File: src/rtl/keychain_pkg.sv
// Shared types for the key-engine sequencer: FSM state encoding and byte width.
package keychain_pkg;

    localparam int BYTE_W = 8;

    typedef enum logic [2:0] {
        FILL,
        CHECK,
        LAUNCH,
        WAIT,
        DRAIN
    } seq_state_t;

endpackage

File: src/rtl/rsa_block_sequencer.sv
// Byte-stream front end for exponent_modulus: packs bytes into words, screens them
// against the modulus, launches the engine and streams the result back out MSB first.
module rsa_block_sequencer
    import keychain_pkg::*;
#(
    parameter int WIDTH = 16
) (
    input  logic             clk_in,
    input  logic             rst_in,
    input  logic [WIDTH-1:0] modulus_in,
    input  logic [WIDTH-1:0] exponent_in,
    input  logic [7:0]       byte_in,
    input  logic             byte_valid_in,
    output logic             byte_ready_out,
    output logic [7:0]       byte_out,
    output logic             byte_valid_out,
    input  logic             byte_ready_in,
    output logic             eng_ready_out,
    output logic [WIDTH-1:0] eng_value_out,
    input  logic             eng_valid_in,
    input  logic [WIDTH-1:0] eng_result_in,
    output logic             err_out,
    output logic             busy_out,
    output logic [15:0]      words_done_out
);

    localparam int BYTES = WIDTH / BYTE_W;
    localparam int CNT_W = (BYTES > 1) ? $clog2(BYTES) : 1;
    localparam logic [CNT_W-1:0] LAST_CNT = CNT_W'(BYTES - 1);

    seq_state_t       state_q, state_d;
    logic [CNT_W-1:0] cnt_q, cnt_d;
    logic [WIDTH-1:0] word_q, word_d;
    logic [WIDTH-1:0] res_q, res_d;
    logic [WIDTH-1:0] eng_val_q, eng_val_d;
    logic [15:0]      done_q, done_d;

    // The exponent is consumed directly by the engine; it only passes by this block.
    logic unused_exponent;
    assign unused_exponent = ^exponent_in;

    always_ff @(posedge clk_in or posedge rst_in) begin
        if (rst_in) begin
            state_q   <= FILL;
            cnt_q     <= '0;
            word_q    <= '0;
            res_q     <= '0;
            eng_val_q <= '0;
            done_q    <= '0;
        end else begin
            state_q   <= state_d;
            cnt_q     <= cnt_d;
            word_q    <= word_d;
            res_q     <= res_d;
            eng_val_q <= eng_val_d;
            done_q    <= done_d;
        end
    end

    always_comb begin
        state_d        = state_q;
        cnt_d          = cnt_q;
        word_d         = word_q;
        res_d          = res_q;
        eng_val_d      = eng_val_q;
        done_d         = done_q;
        byte_ready_out = 1'b0;
        byte_valid_out = 1'b0;
        eng_ready_out  = 1'b0;
        err_out        = 1'b0;

        case (state_q)
            FILL: begin
                byte_ready_out = 1'b1;
                if (byte_valid_in) begin
                    // Big-endian: earlier bytes migrate towards the MSB.
                    word_d = (word_q << BYTE_W) | WIDTH'(byte_in);
                    if (cnt_q == LAST_CNT) begin
                        cnt_d   = '0;
                        state_d = CHECK;
                    end else begin
                        cnt_d = cnt_q + 1'b1;
                    end
                end
            end
            CHECK: begin
                if (word_q >= modulus_in) begin
                    err_out = 1'b1;
                    state_d = FILL;
                end else begin
                    eng_val_d = word_q;
                    state_d   = LAUNCH;
                end
                word_d = '0;
            end
            LAUNCH: begin
                eng_ready_out = 1'b1;
                state_d       = WAIT;
            end
            WAIT: begin
                if (eng_valid_in) begin
                    res_d   = eng_result_in;
                    cnt_d   = '0;
                    state_d = DRAIN;
                end
            end
            DRAIN: begin
                byte_valid_out = 1'b1;
                if (byte_ready_in) begin
                    res_d = res_q << BYTE_W;
                    if (cnt_q == LAST_CNT) begin
                        cnt_d   = '0;
                        done_d  = done_q + 16'd1;
                        state_d = FILL;
                    end else begin
                        cnt_d = cnt_q + 1'b1;
                    end
                end
            end
            default: state_d = FILL;
        endcase
    end

    assign byte_out       = res_q[WIDTH-1 -: BYTE_W];
    assign eng_value_out  = eng_val_q;
    assign busy_out       = (state_q != FILL);
    assign words_done_out = done_q;

endmodule

File: config.mk
export PLATFORM = ihp-sg13g2
export DESIGN_NAME = rsa_block_sequencer
export DESIGN_NICKNAME = d
export VERILOG_FILES = /design/src/rtl/keychain_pkg.sv /design/src/rtl/rsa_block_sequencer.sv
export SDC_FILE = /design/constraint.sdc
export NUM_CORES = 1
export LEC_CHECK = 0
export BUFFER_PORTS_ARGS = -buffer_cell sg13g2_buf_2
export CAP_MARGIN = 15
export CORE_UTILIZATION = 48
export CTS_BUF_LIST = sg13g2_buf_2 sg13g2_buf_4 sg13g2_buf_8
export CTS_CLUSTER_SIZE = 5
export DETAILED_ROUTE_END_ITERATION = 12
export PLACE_DENSITY = 0.84
export SYNTH_ARGS = -nofsm -noshare
export SYNTH_HDL_FRONTEND = slang
export SYNTH_SLANG_ARGS = --single-unit
File: constraint.sdc
create_clock -name clk_in -period 1.75 [get_ports clk_in]
set_clock_uncertainty 0.15 [all_clocks]
set_input_delay 0.175 -clock clk_in [delete_from_list [all_inputs] [get_ports clk_in]]
set_output_delay 0.175 -clock clk_in [all_outputs]
set_load 0.01 [all_outputs]
# Yosys cells after proc, flatten, opt, wreduce, memory -nomap -nowiden
# Index checks and enable logic that the tools add are counted.
# Widths: inputs -> output; s select.
totals:
  reg_bits: 68
  input_bits: 61
  out_inout_bits: 45
classes:
  add_sub_neg: 2
  n_lt_le_gt_ge: 1
  eq_ne: 9
  muxes: 22
  bitwise: 2
  reduce_logical: 11
ops:
  columns: ["cell", "count"]
  rows:
  - ["$pmux 16 s2", 2]
  - ["$mux 16", 3]
  - ["$add 16x1->16 const B", 1]
  - ["$ge 16x16->1", 1]
  - ["$or 16x8->16", 1]
  - ["$mux 3", 5]
  - ["$pmux 3 s5", 1]
  - ["$ne 2x2->1 const B", 5]
  - ["$mux 1", 9]
  - ["$eq 3x2->1 const B", 2]
  - ["$reduce_and 3->1", 2]
  - ["$reduce_bool 3->1", 2]
  - ["$reduce_and 5->1", 1]
  - ["$reduce_and 2->1", 2]
  - ["$reduce_and 4->1", 1]
  - ["$reduce_bool 2->1", 2]
  - ["$eq 3x1->1 const B", 1]
  - ["$eq 3x3->1 const B", 1]
  - ["$logic_not 3->1", 1]
  - ["$pmux 1 s3", 1]
  - ["$mux 2", 1]
  - ["$add 1x1->1 const B", 1]
  - ["$not 1->1", 1]

# Longest topological paths before layout
# Gate-level depths: netlist of the first run.
logic_depth:
  word_depth: 4
  mapped_depth: 8

# Worst setup path after synthesis of the first run
# Ideal clock, no wire load.
synth_path:
  path_kind: "register -> register"
  start: "register state_q[0]"
  end: "register done_q[14], in the netlist words_done_out[14]"
  setup_ns: 0.123
  t_arrival_ns: 1.343
  t_required_ns: 1.477
  path_slack_ns: 0.133
  path_stages_with_launch: 9
  path_buffers: 1
  period_less_slack_ns: 1.617
  path_cell_list: "dfrbpq_1 > buf_8 > nor2_2 > nand4_1 > nor3_2 > nand4_1 > nor2_2 > nand4_1 > xnor2_1"
synth_between:
  elab_chain_len: 2
synth_lines:
  columns: ["element", "line", "source"]
  rows:
  - ["start, declared", "rsa_block_sequencer.sv:31", "seq_state_t state_q, state_d;"]
  - ["start signal, assigned", "rsa_block_sequencer.sv:51", "state_q <= state_d;"]
  - ["$eq 3x3->1", "rsa_block_sequencer.sv:72", "case (state_q)"]
  - ["$reduce_and 3->1 (no line)", null, null]
  - ["end signal, assigned", "rsa_block_sequencer.sv:56", "done_q <= done_d;"]
  - ["end, declared", "rsa_block_sequencer.sv:36", "logic [15:0] done_q, done_d;"]
# Every way passes these cells.
# A chain may end at the register's enable or synchronous reset.

# Worst setup path in the final report of the first run
layout_path:
  start: "register word_q[1]"
  end: "output port err_out"
layout_between:
  elab_chain_len: 3
layout_lines:
  columns: ["element", "line", "source"]
  rows:
  - ["start, declared", "rsa_block_sequencer.sv:33", "logic [WIDTH-1:0] word_q, word_d;"]
  - ["start signal, assigned", "rsa_block_sequencer.sv:53", "word_q <= word_d;"]
  - ["$ge 16x16->1", "rsa_block_sequencer.sv:87", "if (word_q >= modulus_in) begin"]
  - ["$mux 1", "rsa_block_sequencer.sv:87", null]
  - ["$mux 1", "rsa_block_sequencer.sv:72", null]
  - ["end, declared", "rsa_block_sequencer.sv:22", "output logic err_out,"]
# Every way passes these cells.

==> metrics.yaml, run 1 <==
syn_inst: 330
ys.flop_type: "dfrbpq_1"
power_per_cell_area_mw_per_mm2: 760
synth_area_leaders: "dfrbpq_1, mux2_1, nor2_1"
startpoint_type: "register"
yosysSeqAreaShare_pct: 55.9
dieArea_mm2: 0.0214
reg2reg_from: "word_q[2]"
gp_congestion: 0.504
relSlewSlack_pct: 88.2
p_clk_share_pct: 19.1
grt_pass1_vias: 2825
antenna_found_initial: 0
portBuffers: 89
grt_use_total_pct: 7.93
synth-warning-count: 1
p_switching_uw: 1490
insertedDiodeCount: 0
viasPerCell: 5.61
syn_area_mm2: 0.00596
vias: 2785
fin_crit_sh_pct: 99.3
ys_seq_elements: 68
path_common_cell: "a221oi_1"
seqPwrFrac_pct: 52.3
drv_fanout: 1
setup_viol: 0
r2r-end: "eng_value_out[9]"
whs_ns: 0.0900
cts_buffer_depth: 2
die_y_um: 146
htreeDepth: 4
violations: "max-fanout violations"
finalHoldViolations: 0
clock_latency_ns: 0.33
max_freq_mhz: 576
firstDrtPassIters: 4
ant_nets: 0
netlist.area_leader.share_pct: 55.9
cp.arrival_ns: 1.41
nets: 547
nFillCells: 566
status: "finished with violations"
taps: 0
rrSetupSlack_ns: 0.14
cts.clk_slew.worst_paths_ns: 0.03
cts_buffers: 17
drive_above_1_share_pct: 25.8
wl_per_cell_um: 24.3
grt_max_degree: 17
placed_cells: 430
crit_chain: "inv_4, a221oi_1, a221oi_1, or3_1, a22oi_1, nor2b_2, buf_2"
syn_to_final_growth_pct: 32.1
pwr-share-comb_pct: 28.6
cts_root_buf: "buf_4"
drtIter0Drc: 163
drcViolationCount: 0
final_cells: 496
cpPeakStageDelay_ns: 0.20
clock-sinks: 68
cap_violations: 0
hpwlAfterDp_um: 8730
syn_area_per_cell_um2: 18.1
rsz0062_at_grt: "true"
pin_count: 106
final_core_util_pct: 64.8
intPower_uw: 4490
start_util_pct: 49.0
cp_top_family: "compound AO/OA/AOI/OAI gates"
cp-end-kind: "output pin"
min_to: "word_q[9]"
p_leak_uw: 0.332
die_w_um: 146
synth.largest_area_cell: "dfrbpq_1"
coreArea_mm2: 0.0122
syn_nets: 391
slowest_stage: "dfrbpq_2"
hp-class: "input port to register"
maxSlewViolCount: 0
rows: 29
peakVddDrop_v: 0.00861
timing.final.crit_period_ns: 1.74
synth_cell_type_count: 25
cts_tree: "built"
grt_pass1_wl_um: 18800
gr-total-overflow: 0
path_buf_inv: 2
tightest_slew_ns: 0.297
critical_path_required_ns: 1.42
wl_um: 12000
worst_hold_startpoint: "byte_valid_in"
hold-path-cell-count: 5
swShare_pct: 24.9
worstSetupPathType: "register to output pin"
reg2reg_depth: 10
cp_max_fo: 3
## cells in the mapped netlist (4+ instances only)
cell type and n:
a21oi_1 22, a221oi_1 5, buf_1 20, dfrbpq_1 68, inv_1 25, mux2_1 27, nand2_1 14, nand2b_1 12
nand3_1 16, nand3b_1 7, nand4_1 4, nor2_1 31, nor2b_1 20, o21ai_1 23, or3_1 4, xnor2_1 10
xor2_1 7
## registers in the layout, indices dropped and copies added, names as in the netlist
name	flops
eng_value_out	16
cnt_q	1
res_q	16
word_q	16
state_q	3
words_done_out	16
## routing by layer
| layer | track usage (%) | vias to the layer above | wire length [µm] |
|---|---|---|---|
| Metal1 | - | 1481 | - |
| Metal2 | 21.9 | 1242 | 6750 |
| Metal3 | 11.1 | 62 | 4850 |
| Metal4 | 0.0864 | 0 | 435 |
| Metal5 | 0 | - | 0 |
## placed cells by master (no fill, tap or decap), types with 18 or more instances in the layout
master          n
dfrbpq_1       61
mux2_1         27
nor2b_1        19
buf_2          91
dlygate4sd3_1  27
buf_1          37
inv_1          33
buf_8          18
a21oi_1        22
o21ai_1        23
nor2_1         31
## worst max-delay path by stage
stage	startpoint	to	slack [ns]	depth (start not counted)
6_report	word_q[1]	err_out	0.01	7
5_1_grt	word_q[1]	err_out	-0.12	8
4_1_cts	word_q[1]	err_out	-0.03	7
3_5_place_dp	modulus_in[0]	eng_value_out[1]	0.05	9
3_3_place_gp	modulus_in[3]	eng_value_out[15]	0.1	9
2_1_floorplan	rst_in	cnt_q	0.03	1
## power by group through the flow
stage	clock network, µW	registers [µW]	logic (µW)
after floorplan	0	3100	1090
after global placement	0	3120	1500
after detailed placement	0	3140	1550
after CTS	1160	3130	1630
after global routing	1240	3180	1870
final	1140	3130	1710
## repair_timing
item                       CTS  global route
setup buffers                6             4
cloned                       0             0
gates resized for setup     11             8
setup endpoints to repair    1            14
hold buffers                27             0
pin swaps                    8             6
hold endpoints to repair    29             0
## worst reg2reg max path, stage delays in order, from the launching register on
cell and delay (ns):
dfrbpq_2 0.19, inv_2 0.04, buf_1 0.10, nor2_1 0.06
a221oi_1 0.17, or3_1 0.14, a22oi_1 0.10, buf_1 0.11
nor2_2 0.10, buf_1 0.14, mux2_1 0.18
## per-stage QoR
stage | power (µW) | setup WS, ns | cell area, µm² | TNS [ns]
floorplan | 4180 | 0.0295 | 5960 | 0
global placement | 4620 | 0.0964 | 6830 | 0
detailed placement | 4690 | 0.0480 | 6830 | 0
CTS | 5920 | -0.0320 | 7800 | -0.0320
global route | 6290 | -0.121 | 7870 | -0.121
finish | 5990 | 0.0130 | 7870 | 0
## cells by family (layout without fill, tap and decap cells)
family / count (synthesis) / count (layout) / synth area share (%)
AO/OA/AOI/OAI: 53 / 53 / 8.62
XOR/XNOR: 17 / 17 / 4.14
buffers and inverters: 47 / 213 / 5.36
flip-flops: 68 / 68 / 55.9
multiplexers: 27 / 27 / 8.22
AND/OR/NAND/NOR: 118 / 118 / 17.8
## layout make-up
| cell class | instances | area [µm²] | share of cell area [%] |
|---|---|---|---|
| Inverter | 25 | 147 | 1.87 |
| Timing Repair Buffer | 159 | 1610 | 20.5 |
| Multi-Input combinational cell | 215 | 2310 | 29.4 |
| Clock inverter | 12 | 65.3 | 0.830 |
| Sequential cell | 68 | 3340 | 42.5 |
| Clock buffer | 17 | 392 | 4.98 |
Power figures use the tool's default switching activity.
==> inputs of run 2 (changes only) <==
--- a/config.mk
+++ b/config.mk
@@ -12,6 +12,8 @@
 export CTS_CLUSTER_SIZE = 5
 export DETAILED_ROUTE_END_ITERATION = 12
 export PLACE_DENSITY = 0.84
+export REMOVE_ABC_BUFFERS = 1
 export SYNTH_ARGS = -nofsm -noshare
 export SYNTH_HDL_FRONTEND = slang
 export SYNTH_SLANG_ARGS = --single-unit
+export TNS_END_PERCENT = 20
==> metrics.yaml, run 2 (synthesis gave the netlist of run 1 again) <==
die_y_um: 146
rsz0062_at_grt: "true"
status: "finished with violations"
cp-end-kind: "output pin"
viasPerCell: 5.67
syn_to_final_growth_pct: 29.9
final_core_util_pct: 63.7
final_cell_mix: "buf_2, dfrbpq_1, inv_1"
cts_root_buf: "buf_4"
wl_um: 11700
grt_max_degree: 17
hpwlAfterDp_um: 8670
cts.clk_slew.worst_paths_ns: 0.03
p_leak_uw: 0.337
worst_slack_ns: 0.0560
cts_buffers: 17
htreeDepth: 4
vias: 2754
crit_chain: "xnor2_1, nand4_1, nor2_1, nor4_1, a22oi_1, nor2b_2, buf_2"
timing.final.crit_period_ns: 1.69
rrSetupSlack_ns: 0.12
grt_pass1_wl_um: 18400
clock_latency_ns: 0.33
final_common_cell: "buf_2"
clock-sinks: 68
critical_path_required_ns: 1.42
reg2reg_depth: 9
fin_crit_sh_pct: 96.8
drcViolationCount: 0
rows: 29
r2r-end: "eng_value_out[8]"
cap_violations: 0
ant_nets: 0
drive_above_1_share_pct: 25.5
finalHoldViolations: 0
cts_tree: "built"
max_freq_mhz: 590
reg2reg_from: "word_q[9]"
peakVddDrop_v: 0.00735
cp.arrival_ns: 1.37
dieArea_mm2: 0.0214
cts_buffer_depth: 2
pin_count: 106
gp_congestion: 0.510
nets: 537
cp_max_fo: 4
tightest_slew_ns: 0.385
hp-class: "input port to asynchronous set/reset pin"
coreArea_mm2: 0.0122
insertedDiodeCount: 0
final_cells: 486
antenna_found_initial: 0
power_per_cell_area_mw_per_mm2: 760
cpPeakStageDelay_ns: 0.22
wl_per_cell_um: 24.0
maxSlewViolCount: 0
grt_pass1_vias: 2788
grt_use_total_pct: 7.74
firstDrtPassIters: 4
start_util_pct: 49.0
relSlewSlack_pct: 84.7
die_w_um: 146
drtIter0Drc: 209
drv_fanout: 1
pre_cts_ws_ns: 0.0975
startpoint_type: "register"
setup_viol: 0
placed_cells: 430
slowest_stage: "dfrbpq_1"
worstSetupPathType: "register to output pin"
gr-total-overflow: 0
portBuffers: 89
taps: 0
violations: "max-fanout violations"
[run 2: changes by cell type in the layout (fill, tap and decap cells not counted), moves of 2 or more]
cell | before | now
buf_8 | 18 | 16
buf_2 | 91 | 96
buf_1 | 37 | 27
dfrbpq_1 | 61 | 65
buf_4 | 3 | 1
inv_1 | 33 | 35
dfrbpq_2 | 7 | 3
[run 2: cell type report]
class	instances	area [µm²]
Timing Repair Buffer	149	1490
Clock buffer	17	392
Multi-Input combinational cell	215	2320
Fill cell	579	4410
Clock inverter	12	65.3
Inverter	25	140
Sequential cell	68	3340
[run 2: layer usage]
layer	track usage, %	vias to the layer above	part of all wire [%]	wire length [µm]
Metal1	-	1461	-	-
Metal2	21.5	1222	57	6620
Metal3	10.8	71	41	4720
Metal4	0.0864	0	2.7	312
Metal5	0	-	0	0
[run 2: what timing repair did]
action                                  CTS  global route
resized for setup                         1             7
hold endpoints to repair                 28             0
hold buffers                             26             0
pin swaps                                 1             5
setup buffers                             1             0
endpoints found under the setup margin    1            12
[run 2: critical path: cells and delay by family, from the launching register on]
kind / cells / cell delay [ns]
xor gates and xnor gates: 1 / 0.11
AOI/OAI and AO/OA: 1 / 0.13
DFF: 1 / 0.22
buffers and inverters: 1 / 0.10
and+or+nand+nor: 4 / 0.48
[run 2: per-stage QoR]
step	hold WS (ns)	TNS [ns]	area (µm²)	power, µW
after floorplan	0.124	-9.07	5780	4090
after global placement	0.115	0	6830	4620
after detailed placement	0.119	0	6830	4700
after CTS	0.0583	0	7730	5890
after global routing	0.0665	-0.0595	7740	6190
final	0.0603	0	7740	5890
[run 2: worst max-delay path by stage]
stage | start | to | cells after the start
finish | word_q[14] | err_out | 7
CTS | word_q[1] | err_out | 7
floorplan | state_q[0] | res_q[0] | 5
global placement | modulus_in[10] | eng_value_out[1] | 9
detailed placement | modulus_in[10] | eng_value_out[2] | 9
global route | word_q[9] | err_out | 7
[run 2: power by group]
part / switching, µW / internal, µW / total [µW]
clock network: 445 / 709 / 1150
registers: 236 / 2890 / 3130
logic: 772 / 834 / 1610
==> inputs of run 3 (changes only) <==
==> constraint.sdc (replaced) <==
create_clock -name clk_in -period 1.75 [get_ports clk_in]
set_clock_uncertainty 0.15 [all_clocks]
set_input_delay 0.175 -clock clk_in [delete_from_list [all_inputs] [get_ports clk_in]]
set_output_delay 0.175 -clock clk_in [all_outputs]
set_load 0.02 [all_outputs]
==> metrics.yaml, run 3 (synthesis gave the netlist of run 1 again) <==
status: "finished with violations"
violations: "max-fanout violations"
reg2reg_depth: 9
drtIter0Drc: 245
grtUsagemetal4_pct: 0.0864
worstSetupPathType: "register to output pin"
grtUsagemetal3_pct: 10.8
grt_pass1_wl_um: 18400
maxSlewViolCount: 0
rsz0062_at_grt: "true"
vias: 2771
cts_tree: "built"
tns_ns: 0
gp_congestion: 0.510
tightest_slew_ns: 0.385
coreArea_mm2: 0.0122
firstDrtPassIters: 4
final_common_cell: "buf_2"
nets: 537
power_per_cell_area_mw_per_mm2: 775
cts_buffers: 17
cts.clk_slew.worst_paths_ns: 0.03
portBuffers: 89
timing.final.crit_period_ns: 1.71
wl_metal2_um: 6600
grt_use_total_pct: 7.73
cp_max_fo: 4
use_metal2_pct: 21.4
wl_um: 11700
gr-total-overflow: 0
dieArea_mm2: 0.0214
clock_latency_ns: 0.33
grt_max_degree: 17
finalHoldViolations: 0
die_w_um: 146
final_cells: 486
die_y_um: 146
peakVddDrop_v: 0.00746
insertedDiodeCount: 0
cts_root_buf: "buf_4"
final_cell_mix: "buf_2, dfrbpq_1, inv_1"
cp.arrival_ns: 1.39
taps: 0
route.metal3.wl_um: 4700
viasPerCell: 5.70
clock-sinks: 68
placed_area_mm2: 0.00683
drv_fanout: 1
syn_to_final_growth_pct: 30.1
htreeDepth: 4
startpoint_type: "register"
busiest_layer: "Metal2"
rows: 29
wl_per_cell_um: 24.0
wl_metal4_um: 352
p_leak_uw: 0.337
pin_count: 106
nFillCells: 579
final_area_mm2: 0.00775
hp-class: "input port to asynchronous set/reset pin"
drive_above_1_share_pct: 25.5
fin_crit_sh_pct: 97.9
critical_path_required_ns: 1.42
drcViolationCount: 0
ant_nets: 0
placed_cells: 430
relSlewSlack_pct: 84.7
cap_violations: 0
hpwlAfterDp_um: 8670
cp-end-kind: "output pin"
start_util_pct: 49.0
antenna_found_initial: 0
grt_pass1_vias: 2787
cts_buffer_depth: 2
max_freq_mhz: 584
setup_viol: 0
[run 3: changes by cell type in the layout (fill, tap and decap cells not counted)]
cell / change
buf_2: -1
buf_8: +1
[run 3: area by class of cell]
class	instances	area [µm²]	area share [%]
sequential	68	3340	43.0
clock inverter	12	65.3	0.842
multi-input combinational	215	2320	29.9
inverter	25	140	1.80
clock buffer	17	392	5.05
timing repair buffer	149	1510	19.4
[run 3: repair_timing]
action,4_1_cts,5_1_grt
endpoints found under the hold margin,28,0
setup buffers,1,0
resized for setup,5,4
setup endpoints to repair,1,9
pin swaps,2,3
hold buffers,26,0
[run 3: critical path, stage by stage, from the launching register on]
cell      delay (ns)
dfrbpq_1        0.22
xnor2_1         0.11
nand4_1         0.15
nor2_1          0.12
nor4_1          0.07
a22oi_1         0.13
nor2b_2         0.16
buf_8           0.10
[run 3: metal layers]
metal,vias to the layer above,share of wire [%]
Metal5,-,0.0086
Metal4,2,3.0
Metal3,80,40
Metal2,1228,57
Metal1,1461,-
[run 3: final timing paths]
path	from	end	slack [ns]
max in group asynchronous	rst_in	words_done_out[13]	1.04
worst max register to register	word_q[9]	eng_value_out[8]	0.12
worst max-delay path	word_q[14]	err_out	0.04
worst min-delay path	rst_in	word_q[14]	0.06
min in group clk_in	words_done_out[15]	words_done_out[15]	0.13
worst min register to register	words_done_out[15]	words_done_out[15]	0.13
[run 3: power by group]
part / internal, µW / total [µW] / switching [µW]
sequential: 2890 / 3130 / 237
clock: 709 / 1150 / 442
combinational: 840 / 1730 / 888
total: 4440 / 6010 / 1570
[run 3: stage by stage]
step	hold slack, ns	total power, µW	setup slack, ns	utilization [%]
after floorplan	0.124	4210	-0.600	-
after global placement	0.115	4740	0.136	56.2
after global routing	0.0665	6310	-0.0845	63.8
after CTS	0.0583	6020	0.00464	63.7
after detailed placement	0.119	4810	0.0975	56.2
final	0.0613	6010	0.0368	63.8
